The PDK used here is IHP SG13G2 with a modified .lib file: the timing, capacitance and power values were changed, while the .lef, .gds and wire RC files are unchanged. All results below are for the modified .lib, and differ from what the original PDK gives.

===== src/rtl/minterm_sweep_if.sv =====
// Handshake bundle between the minterm sweep sequencer and whatever drives it.
// master: control side (start/loop/hold in, select/status out).
// slave : the sequencer itself.
interface minterm_sweep_if;
  logic       start;
  logic       loop;
  logic       hold;
  logic       a;
  logic       b;
  logic       c;
  logic [2:0] step_idx;
  logic       valid;
  logic       busy;
  logic       done;

  modport master (
    output start, loop, hold,
    input  a, b, c, step_idx, valid, busy, done
  );

  modport slave (
    input  start, loop, hold,
    output a, b, c, step_idx, valid, busy, done
  );
endinterface


===== src/rtl/minterm_sweep_gen.sv =====
// Minterm sweep sequencer: walks the a/b/c selects of the downstream 3-to-8
// decoder through all eight codes, each held for DWELL cycles.
// Build option: define SWEEP_GRAY_EN to emit the codes in Gray order
// (one select bit toggles per step); otherwise codes follow step_idx in binary.
//
// state  | meaning
// S_IDLE | selects parked at 000, waiting for start
// S_RUN  | sweeping; code(step_idx) on a/b/c, dwell counter running
// S_DONE | one-cycle completion pulse, then back to idle
module minterm_sweep_gen #(
  parameter int DWELL = 100,
  parameter int CNT_W = 7
) (
  input logic               clk,
  input logic               rst,
  minterm_sweep_if.slave    sif
);

  typedef enum logic [1:0] {
    S_IDLE = 2'd0,
    S_RUN  = 2'd1,
    S_DONE = 2'd2
  } state_t;

  // DWELL may equal 2^CNT_W, so the terminal count is DWELL-1 truncated to CNT_W.
  localparam logic [CNT_W-1:0] C_TC = CNT_W'(DWELL - 1);

  state_t           r_state;
  state_t           w_state_nxt;
  logic [CNT_W-1:0] r_cnt;
  logic [CNT_W-1:0] w_cnt_nxt;
  logic [2:0]       r_idx;
  logic [2:0]       w_idx_nxt;
  logic [2:0]       r_abc;
  logic             r_valid;
  logic             r_busy;
  logic             r_done;

  function automatic logic [2:0] f_code(input logic [2:0] i_idx);
`ifdef SWEEP_GRAY_EN
    return i_idx ^ {1'b0, i_idx[2:1]};
`else
    return i_idx;
`endif
  endfunction

  // State, dwell counter and step index registers.
  always_ff @(posedge clk) begin
    if (rst) begin
      r_state <= S_IDLE;
      r_cnt   <= '0;
      r_idx   <= 3'd0;
    end else begin
      r_state <= w_state_nxt;
      r_cnt   <= w_cnt_nxt;
      r_idx   <= w_idx_nxt;
    end
  end

  // Next-state logic: dwell timing, step advance, wrap or finish.
  always_comb begin
    w_state_nxt = r_state;
    w_cnt_nxt   = r_cnt;
    w_idx_nxt   = r_idx;
    case (r_state)
      S_IDLE: begin
        w_cnt_nxt = '0;
        w_idx_nxt = 3'd0;
        if (sif.start) begin
          w_state_nxt = S_RUN;
        end
      end
      S_RUN: begin
        if (!sif.hold) begin
          if (r_cnt == C_TC) begin
            w_cnt_nxt = '0;
            if (r_idx != 3'd7) begin
              w_idx_nxt = r_idx + 3'd1;
            end else begin
              w_idx_nxt = 3'd0;
              if (!sif.loop) begin
                w_state_nxt = S_DONE;
              end
            end
          end else begin
            w_cnt_nxt = r_cnt + 1'b1;
          end
        end
      end
      S_DONE: begin
        w_cnt_nxt   = '0;
        w_idx_nxt   = 3'd0;
        w_state_nxt = S_IDLE;
      end
      default: begin
        w_cnt_nxt   = '0;
        w_idx_nxt   = 3'd0;
        w_state_nxt = S_IDLE;
      end
    endcase
  end

  // Outputs are registered from the next-state values so they line up with
  // the state they describe without any input-to-output combinational path.
  always_ff @(posedge clk) begin
    if (rst) begin
      r_abc   <= 3'b000;
      r_valid <= 1'b0;
      r_busy  <= 1'b0;
      r_done  <= 1'b0;
    end else begin
      r_abc   <= (w_state_nxt == S_RUN) ? f_code(w_idx_nxt) : 3'b000;
      r_valid <= (w_state_nxt == S_RUN);
      r_busy  <= (w_state_nxt == S_RUN);
      r_done  <= (w_state_nxt == S_DONE);
    end
  end

  assign sif.a        = r_abc[2];
  assign sif.b        = r_abc[1];
  assign sif.c        = r_abc[0];
  assign sif.step_idx = r_idx;
  assign sif.valid    = r_valid;
  assign sif.busy     = r_busy;
  assign sif.done     = r_done;

endmodule


===== src/flat_wrapper.sv =====
// flat-port wrapper written by rule: the top's interface ports become plain ports
module minterm_sweep_gen_flat 
#(
  parameter int DWELL = 100,
  parameter int CNT_W = 7
)
  (clk, rst, sif_start, sif_loop, sif_hold, sif_a, sif_b, sif_c, sif_step_idx, sif_valid, sif_busy, sif_done);
  minterm_sweep_if sif_i ();
  input logic clk;
  input logic rst;
  input wire logic [$bits(sif_i.start)-1:0] sif_start;
  input wire logic [$bits(sif_i.loop)-1:0] sif_loop;
  input wire logic [$bits(sif_i.hold)-1:0] sif_hold;
  output wire logic [$bits(sif_i.a)-1:0] sif_a;
  output wire logic [$bits(sif_i.b)-1:0] sif_b;
  output wire logic [$bits(sif_i.c)-1:0] sif_c;
  output wire logic [$bits(sif_i.step_idx)-1:0] sif_step_idx;
  output wire logic [$bits(sif_i.valid)-1:0] sif_valid;
  output wire logic [$bits(sif_i.busy)-1:0] sif_busy;
  output wire logic [$bits(sif_i.done)-1:0] sif_done;
  assign sif_i.start = sif_start;
  assign sif_i.loop = sif_loop;
  assign sif_i.hold = sif_hold;
  assign sif_a = sif_i.a;
  assign sif_b = sif_i.b;
  assign sif_c = sif_i.c;
  assign sif_step_idx = sif_i.step_idx;
  assign sif_valid = sif_i.valid;
  assign sif_busy = sif_i.busy;
  assign sif_done = sif_i.done;
  minterm_sweep_gen #(.DWELL(DWELL), .CNT_W(CNT_W)) u_core (.clk(clk), .rst(rst), .sif(sif_i));
endmodule

===== config.mk =====
export PLATFORM = ihp-sg13g2
export DESIGN_NAME = minterm_sweep_gen_flat
export DESIGN_NICKNAME = d
export VERILOG_FILES = /design/src/rtl/minterm_sweep_if.sv /design/src/rtl/minterm_sweep_gen.sv /design/src/flat_wrapper.sv
export SDC_FILE = /design/constraint.sdc
export NUM_CORES = 1
export LEC_CHECK = 0
export BUFFER_PORTS_ARGS = -buffer_cell sg13g2_buf_2
export CORE_AREA = 20 20 83 86
export DETAILED_ROUTE_END_ITERATION = 8
export DIE_AREA = 0 0 103 106
export GPL_TIMING_DRIVEN = 0
export HOLD_SLACK_MARGIN = 0.15
export LIB_FILES = /design/modified/sg13g2_stdcell_typ_1p20V_25C.lib
export MAX_ROUTING_LAYER = Metal4
export PLACE_DENSITY_LB_ADDON = 0.3
export SLEW_MARGIN = 20
export SYNTH_ARGS = -nofsm -noshare
export SYNTH_HDL_FRONTEND = slang
export SYNTH_SLANG_ARGS = --single-unit

===== constraint.sdc =====
create_clock -name clk -period 5.7 [get_ports clk]
set_clock_uncertainty 0.15 [all_clocks]
set_input_delay 1.425 -clock clk [delete_from_list [all_inputs] [get_ports clk]]
set_output_delay 1.425 -clock clk [all_outputs]
set_load 0.02 [all_outputs]

===== ihp-sg13g2_excerpts/config.mk =====
# From ihp-sg13g2/config.mk (excerpt)
# A value set with ?= is a default, which the design's own settings replace.
export DONT_USE_CELLS += \
sg13g2_lgcp_1 \
sg13g2_sighold \
sg13g2_slgcp_1 \
sg13g2_dfrbp_2
export IO_PLACER_V ?= Metal2
export IO_PLACER_H ?= Metal3
export MIN_ROUTING_LAYER    ?= Metal2
export MAX_ROUTING_LAYER    ?= Metal5

===== ihp-sg13g2_excerpts/tech.lef =====
# From ihp-sg13g2/lef/sg13g2_tech.lef (excerpt)
LAYER Metal1
  TYPE ROUTING ;
  DIRECTION HORIZONTAL ;
  PITCH 0.42 ;
  WIDTH 0.16 ;
END Metal1
LAYER Metal2
  TYPE ROUTING ;
  DIRECTION VERTICAL ;
  PITCH 0.48 ;
  WIDTH 0.20 ;
END Metal2
LAYER Metal3
  TYPE ROUTING ;
  DIRECTION HORIZONTAL ;
  PITCH 0.42 ;
  WIDTH 0.20 ;
END Metal3
LAYER Metal4
  TYPE ROUTING ;
  DIRECTION VERTICAL ;
  PITCH 0.48 ;
  WIDTH 0.20 ;
END Metal4
LAYER Metal5
  TYPE ROUTING ;
  DIRECTION HORIZONTAL ;
  PITCH 0.42 ;
  WIDTH 0.20 ;
END Metal5
# From ihp-sg13g2/lef/sg13g2_stdcell.lef (excerpt)
SITE CoreSite
  CLASS CORE ;
  SIZE 0.48 BY 3.78 ;
END CoreSite

===== ihp-sg13g2_excerpts/setRC.tcl =====
# From ihp-sg13g2/setRC.tcl (excerpt)
# Resistance in kohm and capacitance in pF, per um of wire. Final timing uses extracted values instead.
set_layer_rc -layer Metal2 -resistance 2.53519E-03 -capacitance 1.69121E-04
set_layer_rc -layer Metal3 -resistance 1.54329E-03 -capacitance 1.82832E-04
set_layer_rc -layer Metal4 -resistance 6.31424E-04 -capacitance 1.66454E-04
set_layer_rc -layer Metal5 -resistance 6.84051E-04 -capacitance 8.57431E-05
set_wire_rc -signal -resistance 2.07259E-03 -capacitance 1.73072E-04
set_wire_rc -clock -resistance 2.48603E-03 -capacitance 1.44812E-04

===== ihp-sg13g2_excerpts/modified/cells.lib =====
/* modified .lib (not the original values) */
/* An excerpt, not the whole library; the values are the modified ones that the flow read. It holds,
   for a selection of cell families, the type with the most total area after synthesis. It also
   covers part of the worst setup path after layout. Delay tables are given for some arcs of that
   path, cut to the rows and columns near its slews and loads. The other tables are samples, cut to
   their first index points. Other cells, attributes and tables are omitted. */
/* /design/modified/sg13g2_stdcell_typ_1p20V_25C.lib (modified) */
library (sg13g2_stdcell_typ_1p20V_25C) {
  delay_model : table_lookup;
  capacitive_load_unit (1,pf);
  leakage_power_unit : "1pW";
  time_unit : "1ns";
  voltage_unit : "1V";
  nom_voltage : 1.2;
  power_lut_template (POWER_7x7ds1) {
    variable_1 : input_transition_time;
    variable_2 : total_output_net_capacitance;
  }
  lu_table_template (TIMING_DELAY_7x7ds1) {
    variable_1 : input_net_transition;
    variable_2 : total_output_net_capacitance;
  }
  power_lut_template (passive_POWER_7x1ds1) {
    variable_1 : input_transition_time;
  }
  cell (sg13g2_a21oi_1) {
    area : 9.072;
    cell_leakage_power : 161.413;
    pin (Y) {
      direction : "output";
      function : "!((A1*A2)+B1)";
      timing () {
        related_pin : "A2";
        timing_sense : negative_unate;
        timing_type : combinational;
        cell_rise (TIMING_DELAY_7x7ds1) {
          index_1 ("0.0966, 0.174, 0.3294");
          index_2 ("0.001, 0.0234");
          values ( \
            "0.125518, 0.331652", \
            "0.151205, 0.373689", \
            "0.184764, 0.447801" \
          );
        }
      }
    }
    pin (A1) {
      direction : "input";
      capacitance : 0.00289336;
      rise_capacitance : 0.00286648;
      fall_capacitance : 0.00292024;
    }
    pin (A2) {
      direction : "input";
      capacitance : 0.00292751;
      rise_capacitance : 0.00297199;
      fall_capacitance : 0.00288303;
    }
    pin (B1) {
      direction : "input";
      capacitance : 0.00276316;
      rise_capacitance : 0.00283085;
      fall_capacitance : 0.00269548;
    }
  }
  cell (sg13g2_buf_1) {
    area : 7.2576;
    cell_leakage_power : 144.515;
    pin (X) {
      direction : "output";
      function : "A";
    }
    pin (A) {
      direction : "input";
      capacitance : 0.00264817;
      rise_capacitance : 0.00268249;
      fall_capacitance : 0.00261384;
    }
  }
  cell (sg13g2_buf_2) {
    area : 9.072;
    pin (X) {
      direction : "output";
      function : "A";
      timing () {
        related_pin : "A";
        timing_sense : positive_unate;
        timing_type : combinational;
        cell_fall (TIMING_DELAY_7x7ds1) {
          index_1 ("0.0186, 0.0966, 0.174");
          index_2 ("0.001, 0.0468, 0.078");
          values ( \
            "0.065321, 0.131148, 0.168745", \
            "0.104142, 0.171359, 0.209048", \
            "0.129665, 0.19892, 0.236773" \
          );
        }
      }
    }
    pin (A) {
      direction : "input";
      capacitance : 0.00306453;
      rise_capacitance : 0.00311571;
      fall_capacitance : 0.00301336;
    }
  }
  cell (sg13g2_dfrbpq_1) {
    area : 48.9888;
    cell_leakage_power : 459.464;
    pin (Q) {
      direction : "output";
      function : "IQ";
      timing () {
        related_pin : "CLK";
        timing_sense : non_unate;
        timing_type : rising_edge;
        cell_rise (TIMING_DELAY_7x7ds1) {
          index_1 ("0.0186, 0.0966");
          index_2 ("0.001, 0.0234");
          values ( \
            "0.203206, 0.288023", \
            "0.252048, 0.337613" \
          );
        }
      }
    }
    pin (CLK) {
      direction : "input";
      capacitance : 0.00335131;
      rise_capacitance : 0.00359291;
      fall_capacitance : 0.00306944;
      internal_power () {
        rise_power (passive_POWER_7x1ds1) {
          index_1 ("0.0186, 0.0966");
          values ( \
            "0.00718042, 0.00692933" \
          );
        }
      }
    }
    pin (D) {
      direction : "input";
      capacitance : 0.00171774;
      rise_capacitance : 0.00170553;
      fall_capacitance : 0.00172996;
    }
    pin (RESET_B) {
      direction : "input";
      capacitance : 0.00615486;
      rise_capacitance : 0.00616687;
      fall_capacitance : 0.00614484;
    }
    ff (IQ,IQN) {
      clear : "RESET_B'";
      clocked_on : "CLK";
      next_state : "D";
    }
  }
  cell (sg13g2_inv_1) {
    area : 5.4432;
    cell_leakage_power : 67.4134;
    pin (Y) {
      direction : "output";
      function : "!(A)";
      timing () {
        related_pin : "A";
        timing_sense : negative_unate;
        timing_type : combinational;
        cell_rise (TIMING_DELAY_7x7ds1) {
          index_1 ("0.0186, 0.0966, 0.174");
          index_2 ("0.001, 0.0234, 0.039");
          values ( \
            "0.0201534, 0.083199, 0.125574", \
            "0.0390367, 0.124831, 0.168895", \
            "0.0484701, 0.157809, 0.207012" \
          );
        }
      }
    }
    pin (A) {
      direction : "input";
      capacitance : 0.00338359;
      rise_capacitance : 0.00344466;
      fall_capacitance : 0.00332254;
    }
  }
  cell (sg13g2_mux2_2) {
    area : 19.9584;
    cell_leakage_power : 324.757;
    pin (X) {
      direction : "output";
      function : "(!S*A0)+(S*A1)";
      timing () {
        related_pin : "A0";
        timing_sense : positive_unate;
        timing_type : combinational;
        cell_rise (TIMING_DELAY_7x7ds1) {
          index_1 ("0.0186, 0.0966, 0.174");
          index_2 ("0.001, 0.0468, 0.078");
          values ( \
            "0.125116, 0.233189, 0.294644", \
            "0.177488, 0.286183, 0.347536", \
            "0.215535, 0.326512, 0.387846" \
          );
        }
      }
    }
    pin (A0) {
      direction : "input";
      capacitance : 0.00285524;
      rise_capacitance : 0.0028959;
      fall_capacitance : 0.00281458;
    }
    pin (A1) {
      direction : "input";
      capacitance : 0.00296153;
      rise_capacitance : 0.00300233;
      fall_capacitance : 0.00292073;
    }
    pin (S) {
      direction : "input";
      capacitance : 0.00519345;
      rise_capacitance : 0.00524126;
      fall_capacitance : 0.00514562;
    }
  }
  cell (sg13g2_nand3b_1) {
    area : 12.7008;
    cell_leakage_power : 252.905;
    pin (Y) {
      direction : "output";
      function : "!(!A_N*B*C)";
      timing () {
        related_pin : "A_N";
        timing_sense : positive_unate;
        timing_type : combinational;
        cell_fall (TIMING_DELAY_7x7ds1) {
          index_1 ("0.0186, 0.0966");
          index_2 ("0.0234, 0.039");
          values ( \
            "0.265431, 0.381149", \
            "0.30459, 0.420639" \
          );
        }
      }
    }
    pin (A_N) {
      direction : "input";
      capacitance : 0.00246704;
      rise_capacitance : 0.0025003;
      fall_capacitance : 0.00243377;
    }
    pin (B) {
      direction : "input";
      capacitance : 0.00330013;
      rise_capacitance : 0.00341746;
      fall_capacitance : 0.00318279;
    }
    pin (C) {
      direction : "input";
      capacitance : 0.00331872;
      rise_capacitance : 0.00345338;
      fall_capacitance : 0.00318407;
    }
  }
  cell (sg13g2_nand4_1) {
    area : 10.8864;
    pin (Y) {
      direction : "output";
      function : "!(A*B*C*D)";
      timing () {
        related_pin : "D";
        timing_sense : negative_unate;
        timing_type : combinational;
        cell_fall (TIMING_DELAY_7x7ds1) {
          index_1 ("0.174, 0.3294, 0.6408");
          index_2 ("0.001, 0.0234, 0.039");
          values ( \
            "0.15686, 0.388661, 0.541736", \
            "0.189088, 0.438979, 0.595903", \
            "0.232666, 0.523747, 0.691425" \
          );
        }
      }
    }
    pin (A) {
      direction : "input";
      capacitance : 0.00318684;
      rise_capacitance : 0.00322174;
      fall_capacitance : 0.00315193;
    }
    pin (B) {
      direction : "input";
      capacitance : 0.00334148;
      rise_capacitance : 0.00344875;
      fall_capacitance : 0.0032342;
    }
    pin (C) {
      direction : "input";
      capacitance : 0.00336227;
      rise_capacitance : 0.00348365;
      fall_capacitance : 0.00324089;
    }
    pin (D) {
      direction : "input";
      capacitance : 0.00332927;
      rise_capacitance : 0.00346461;
      fall_capacitance : 0.00319394;
    }
  }
  cell (sg13g2_nor2_1) {
    area : 7.2576;
    cell_leakage_power : 101.996;
    pin (Y) {
      direction : "output";
      function : "!(A+B)";
      internal_power () {
        related_pin : "B";
        rise_power (POWER_7x7ds1) {
          index_1 ("0.0186, 0.0966, 0.174");
          index_2 ("0.001, 0.0234, 0.039");
          values ( \
            "0.00150292, 0.00178403, 0.00178571", \
            "0.00144679, 0.0016136, 0.0016375", \
            "0.00155047, 0.00159872, 0.00161153" \
          );
        }
      }
    }
    pin (A) {
      direction : "input";
      capacitance : 0.00364882;
      rise_capacitance : 0.00361462;
      fall_capacitance : 0.00368302;
    }
    pin (B) {
      direction : "input";
      capacitance : 0.00350287;
      rise_capacitance : 0.00359132;
      fall_capacitance : 0.00341441;
    }
  }
  cell (sg13g2_nor4_2) {
    area : 21.7728;
    pin (Y) {
      direction : "output";
      function : "!(A+B+C+D)";
      timing () {
        related_pin : "D";
        timing_sense : negative_unate;
        timing_type : combinational;
        cell_rise (TIMING_DELAY_7x7ds1) {
          index_1 ("0.3294, 0.6408, 1.263");
          index_2 ("0.001, 0.0468");
          values ( \
            "0.210937, 0.734136", \
            "0.270745, 0.901863", \
            "0.358624, 1.14943" \
          );
        }
      }
    }
    pin (A) {
      direction : "input";
      capacitance : 0.00691066;
      rise_capacitance : 0.00683082;
      fall_capacitance : 0.00699048;
    }
    pin (B) {
      direction : "input";
      capacitance : 0.00686059;
      rise_capacitance : 0.00683977;
      fall_capacitance : 0.0068814;
    }
    pin (C) {
      direction : "input";
      capacitance : 0.00680647;
      rise_capacitance : 0.00684018;
      fall_capacitance : 0.00677276;
    }
    pin (D) {
      direction : "input";
      capacitance : 0.00664076;
      rise_capacitance : 0.00686242;
      fall_capacitance : 0.00641911;
    }
  }
  cell (sg13g2_o21ai_1) {
    area : 9.072;
    cell_leakage_power : 146.902;
    pin (Y) {
      direction : "output";
      function : "!((A1+A2)*B1)";
      timing () {
        related_pin : "A1";
        timing_sense : negative_unate;
        timing_type : combinational;
        cell_rise (TIMING_DELAY_7x7ds1) {
          index_1 ("0.0186, 0.0966");
          index_2 ("0.001, 0.0234");
          values ( \
            "0.0688467, 0.230336", \
            "0.0982087, 0.263713" \
          );
        }
      }
    }
    pin (A1) {
      direction : "input";
      capacitance : 0.0028321;
      rise_capacitance : 0.00290991;
      fall_capacitance : 0.00275429;
    }
    pin (A2) {
      direction : "input";
      capacitance : 0.0028061;
      rise_capacitance : 0.00296313;
      fall_capacitance : 0.00264907;
    }
    pin (B1) {
      direction : "input";
      capacitance : 0.00269609;
      rise_capacitance : 0.00277168;
      fall_capacitance : 0.0026205;
    }
  }
  cell (sg13g2_or4_2) {
    area : 16.3296;
    cell_leakage_power : 267.033;
    pin (X) {
      direction : "output";
      function : "(A+B+C+D)";
      timing () {
        related_pin : "A";
        timing_sense : positive_unate;
        timing_type : combinational;
        cell_rise (TIMING_DELAY_7x7ds1) {
          index_1 ("0.0186, 0.0966");
          index_2 ("0.001, 0.0468");
          values ( \
            "0.0714977, 0.14107", \
            "0.113251, 0.183053" \
          );
        }
      }
    }
    pin (A) {
      direction : "input";
      capacitance : 0.00267064;
      rise_capacitance : 0.00268174;
      fall_capacitance : 0.00265952;
    }
    pin (B) {
      direction : "input";
      capacitance : 0.00259494;
      rise_capacitance : 0.00262833;
      fall_capacitance : 0.00256154;
    }
    pin (C) {
      direction : "input";
      capacitance : 0.00256204;
      rise_capacitance : 0.00261271;
      fall_capacitance : 0.00251137;
    }
    pin (D) {
      direction : "input";
      capacitance : 0.00247318;
      rise_capacitance : 0.00258252;
      fall_capacitance : 0.00236386;
    }
  }
  cell (sg13g2_tiehi) {
    area : 7.2576;
    cell_leakage_power : 61.5501;
    pin (L_HI) {
      direction : "output";
      function : "1";
    }
  }
  cell (sg13g2_xnor2_1) {
    area : 14.5152;
    cell_leakage_power : 188.924;
    pin (Y) {
      direction : "output";
      function : "!(A^B)";
      timing () {
        related_pin : "A";
        timing_sense : non_unate;
        timing_type : combinational;
        cell_rise (TIMING_DELAY_7x7ds1) {
          index_1 ("0.0186, 0.0966, 0.174");
          index_2 ("0.001, 0.0234, 0.039");
          values ( \
            "0.0571159, 0.195736, 0.290164", \
            "0.0860347, 0.229512, 0.324323", \
            "0.104, 0.258685, 0.354315" \
          );
        }
      }
      internal_power () {
        related_pin : "B";
        rise_power (POWER_7x7ds1) {
          index_1 ("0.0186, 0.0966");
          index_2 ("0.001, 0.0234");
          values ( \
            "0.00588645, 0.00586198", \
            "0.00563693, 0.00575359" \
          );
        }
      }
    }
    pin (A) {
      direction : "input";
      capacitance : 0.00584666;
      rise_capacitance : 0.00588118;
      fall_capacitance : 0.00581214;
    }
    pin (B) {
      direction : "input";
      capacitance : 0.00529184;
      rise_capacitance : 0.00531399;
      fall_capacitance : 0.00526969;
    }
  }
}

The following results are with the modified .lib, not the original.
# Cells and area after synthesis, for the excerpt's cell types
# synth_cells_by_type
cell	n	total_area_um2
dfrbpq_1	15	734.8
xnor2_1	4	58.1
nor2_1	7	50.8
a21oi_1	5	45.4
o21ai_1	4	36.3
nand3b_1	2	25.4
inv_1	4	21.8
nand4_1	2	21.8
nor4_2	1	21.8
mux2_2	1	20.0
or4_2	1	16.3
buf_1	2	14.5
tiehi	1	7.3
other types (7)	17	165.1
all cells	66	1239.2

# Worst setup path after layout, arc by arc
# Loads are pin plus wire capacitance. Wire resistance can move a delay away from a plain table lookup.
# layout_launch
kind	input port to flip-flop
input_arrival_ns	1.4250
# layout_arcs
cell	arc	edges	wire_delay_in_ns	in_slew_ns	output_load_pF	arc_delay_ns	out_arrival_ns
buf_2	A->X	fall->fall	0.0000	0.0001	0.0109	0.0703	1.4953
nand3b_1	A_N->Y	fall->fall	0.0001	0.0305	0.0301	0.3212	1.8166
nor4_2	D->Y	fall->rise	0.0004	0.3300	0.0258	0.4950	2.3120
nand4_1	D->Y	rise->fall	0.0002	0.4940	0.0071	0.2864	2.5986
a21oi_1	A2->Y	fall->rise	0.0001	0.1785	0.0051	0.1930	2.7917
# layout_capture
arrival_time_ns	2.7918
required_time_ns	5.5658
setup_slack_ns	2.7740

The following results are with the modified .lib, not the original.
==> flow_metrics.py <==
metrics = {
    "floorplan": {
        "start_util": 0.328,
        "fp.coreArea_mm2": 0.00377,
        "die_h_um": 106,
        "rows": 16,
        "die_width_um": 103,
        "io_pins": 14,
        "tap_cells": 0,
        "die-area_mm2": 0.0109,
    },
    "layout": {
        "num_antenna_cells": 0,
        "drive_gt1_frac": 0.220,
        "multiInputGateArea_um2": 461,
        "regArea_um2": 735,
        "final.fill_count": 247,
        "instances_no_fill": 100,
        "area_growth_pct": 22.4,
        "fin_nets": 106,
    },
    "flow_run": {
        "timing.max_cap.violations": 0,
    },
    "setup_path": {
        "critical_path_class": "in -> reg",
        "crit_arrival_ps": 2790,
        "cp_max_fo": 6,
        "rr_worst_depth": 4,
        "r2r_end": "u_core.sif.step_idx[2]$_SDFF_PP0_",
        "worst_setup_path_start_kind": "input port",
        "required_ps": 5570,
        "reg2reg_slack_ps": 3770,
        "r2r-start": "u_core.r_cnt[1]$_SDFFE_PP0N_",
        "endpoint_kind": "register",
    },
    "min_path": {
        "worstHoldEndpoint": "u_core.r_cnt[6]$_SDFFE_PP0N_",
        "hp-class": "reg -> reg",
        "whs_path_depth": 2,
        "hold_start": "u_core.r_cnt[6]$_SDFFE_PP0N_",
    },
    "synthesis": {
        "synth_seq_area_share": 0.593,
        "yosys_warnings": 1,
        "ys_seq_elements": 15,
        "synthCells": 66,
        "synthFlopType": "dfrbpq_1",
        "syn-cell-area_mm2": 0.00124,
        "synth.distinct_cells": 20,
        "avgSynthCellArea_um2": 18.8,
    },
    "timing": {
        "drv_fanout": 0,
        "worst_hold_slack_ps": 301,
        "setup_viol": 0,
        "relSlewSlack": 0.803,
        "period_share": 0.513,
        "rsz0062_at_grt": "no",
        "setup_ws_ps": 2770,
        "tns_ps": 0,
        "period_needed_ps": 2930,
        "hold_viol": 0,
        "worst_pin_slew_ps": 494,
        "max_freq_mhz": 342,
        "finalMaxSlewViolations": 0,
    },
    "clocking": {
        "clock-sinks": 15,
        "clockBufferDepth": 2,
        "holdBufCountCts": 0,
        "cts_resized": 0,
        "cts_buffers": 5,
        "cts_tree": "built",
        "cts_setup_buffers": 0,
        "clk_pin_slew_ps": 60,
        "root_buffer": "buf_2",
        "htree_levels": 2,
        "clk-insertion-delay-late_ps": 200,
    },
    "routing": {
        "wire_per_inst_um": 18.5,
        "routed_via_density": 4.88,
        "vias": 488,
        "dr.pass1.iters": 4,
        "drt_iter0_drc": 37,
        "drc_errors": 0,
        "ant_nets": 0,
        "routed_wl_mm": 1.85,
    },
    "run_status": {
        "outcome": "complete, no violations",
    },
    "global_routing": {
        "gr-total-overflow": 0,
        "grt_use_total": 0.0384,
        "antenna_found_initial": 0,
        "grt_max_degree": 9,
        "grt_pass1_vias": 538,
        "grt_pass1_wl_mm": 3.11,
    },
    "placement": {
        "pre_cts_slack_ps": 2550,
        "gp_congestion": 0.635,
        "hpwlAfterDp_mm": 1.45,
        "port_buffers": 13,
        "dp.cells": 94,
    },
    "pwr": {
        "total_leakage_power_uw": 0.153,
        "power_density_mw_per_mm2": 92.9,
        "finalPower_uw": 141,
        "max-vdd-ir-drop_mv": 0.519,
    },
}
-- worst max-delay path, cell delays in order --
cell and delay [ps]:
buf_2 70, nand3b_1 320, nor4_2 500, nand4_1 290, a21oi_1 190
-- how the worst max path moves through the flow --
| stage | start | end | slack [ps] | cells past startpoint |
|---|---|---|---|---|
| floorplan | sif_hold | u_core.r_abc[2]$_SDFF_PP0_ | 2880 | 4 |
| global placement | sif_hold | u_core.sif.step_idx[2]$_SDFF_PP0_ | 2550 | 5 |
| detailed placement | sif_hold | u_core.sif.step_idx[2]$_SDFF_PP0_ | 2550 | 5 |
| CTS | sif_hold | u_core.sif.step_idx[2]$_SDFF_PP0_ | 2760 | 5 |
| global route | sif_hold | u_core.r_abc[2]$_SDFF_PP0_ | 2670 | 5 |
| finish | sif_hold | u_core.sif.step_idx[2]$_SDFF_PP0_ | 2770 | 5 |
-- report_power, final --
group          internal, µW  switching, µW
Clock                  16.2           26.0
Sequential             92.5          0.478
Combinational          1.80           3.85
-- sequential cells by signal, indices dropped and copies added (netlist names) --
| signal | flops |
|---|---|
| u_core.r_cnt | 7 |
| u_core.sif.step_idx | 3 |
| u_core.r_state | 2 |
| u_core.r_abc | 3 |
-- cell type report --
type / instances / share of cell area
multi-input cells: 44 / 0.304
flip-flops and latches: 15 / 0.484
clock buffers: 5 / 0.0299
plain buffers: 2 / 0.00957
tie cells: 15 / 0.0718
inverters: 4 / 0.0144
clock inverters: 1 / 0.00359
repair buffers: 14 / 0.0825
-- routing by layer --
layer   routed length (µm)  share of wire  global-route usage
Metal5                   0              0                   -
Metal4                  26          0.014                   0
Metal3                 716           0.39              0.0388
Metal2                1100           0.60              0.0763
-- cell usage in the layout, fill, tap and decap left out --
cell type  count
buf_1          3
nor3_1         4
nand2b_1       2
nand4_1        2
or4_2          1
nor4_1         2
xnor2_1        4
nand3b_1       2
tiehi         15
nor2_1         7
dfrbpq_1      15
nor4_2         1
buf_2         18
mux2_2         1
o21ai_1        4
inv_1          5
nand2_1        3
xor2_1         2
or2_2          1
nor2b_1        3
a21oi_1        5
-- kinds of logic (layout without fill, tap and decap cells) --
kind of cell / count (synthesis) / count (layout) / share of synthesized area
buffers and inverters: 6 / 26 / 0.0293
and+or+nand+nor: 28 / 28 / 0.220
DFF: 15 / 15 / 0.593
AOI/OAI and AO/OA: 9 / 9 / 0.0659
muxes: 1 / 1 / 0.0161
xor gates and xnor gates: 6 / 6 / 0.0703
other: 1 / 15 / 0.00586
-- Yosys cell counts (2+ instances only) --
library cell | number | area [µm²]
buf_1 | 2 | 14.5
nand2b_1 | 2 | 18.1
nor2b_1 | 3 | 27.2
nor3_1 | 4 | 36.3
nor4_1 | 2 | 21.8
nand4_1 | 2 | 21.8
nor2_1 | 7 | 50.8
inv_1 | 4 | 21.8
dfrbpq_1 | 15 | 735
xnor2_1 | 4 | 58.1
nand3b_1 | 2 | 25.4
o21ai_1 | 4 | 36.3
nand2_1 | 3 | 21.8
a21oi_1 | 5 | 45.4
xor2_1 | 2 | 29.0
-- metrics by stage --
step	cell area (µm²)	utilization
floorplan	1340	-
global placement	1460	0.387
detailed placement	1470	0.388
CTS	1520	0.402
global route	1520	0.402
finish	1520	0.402
(Power assumes the default switching activity.)
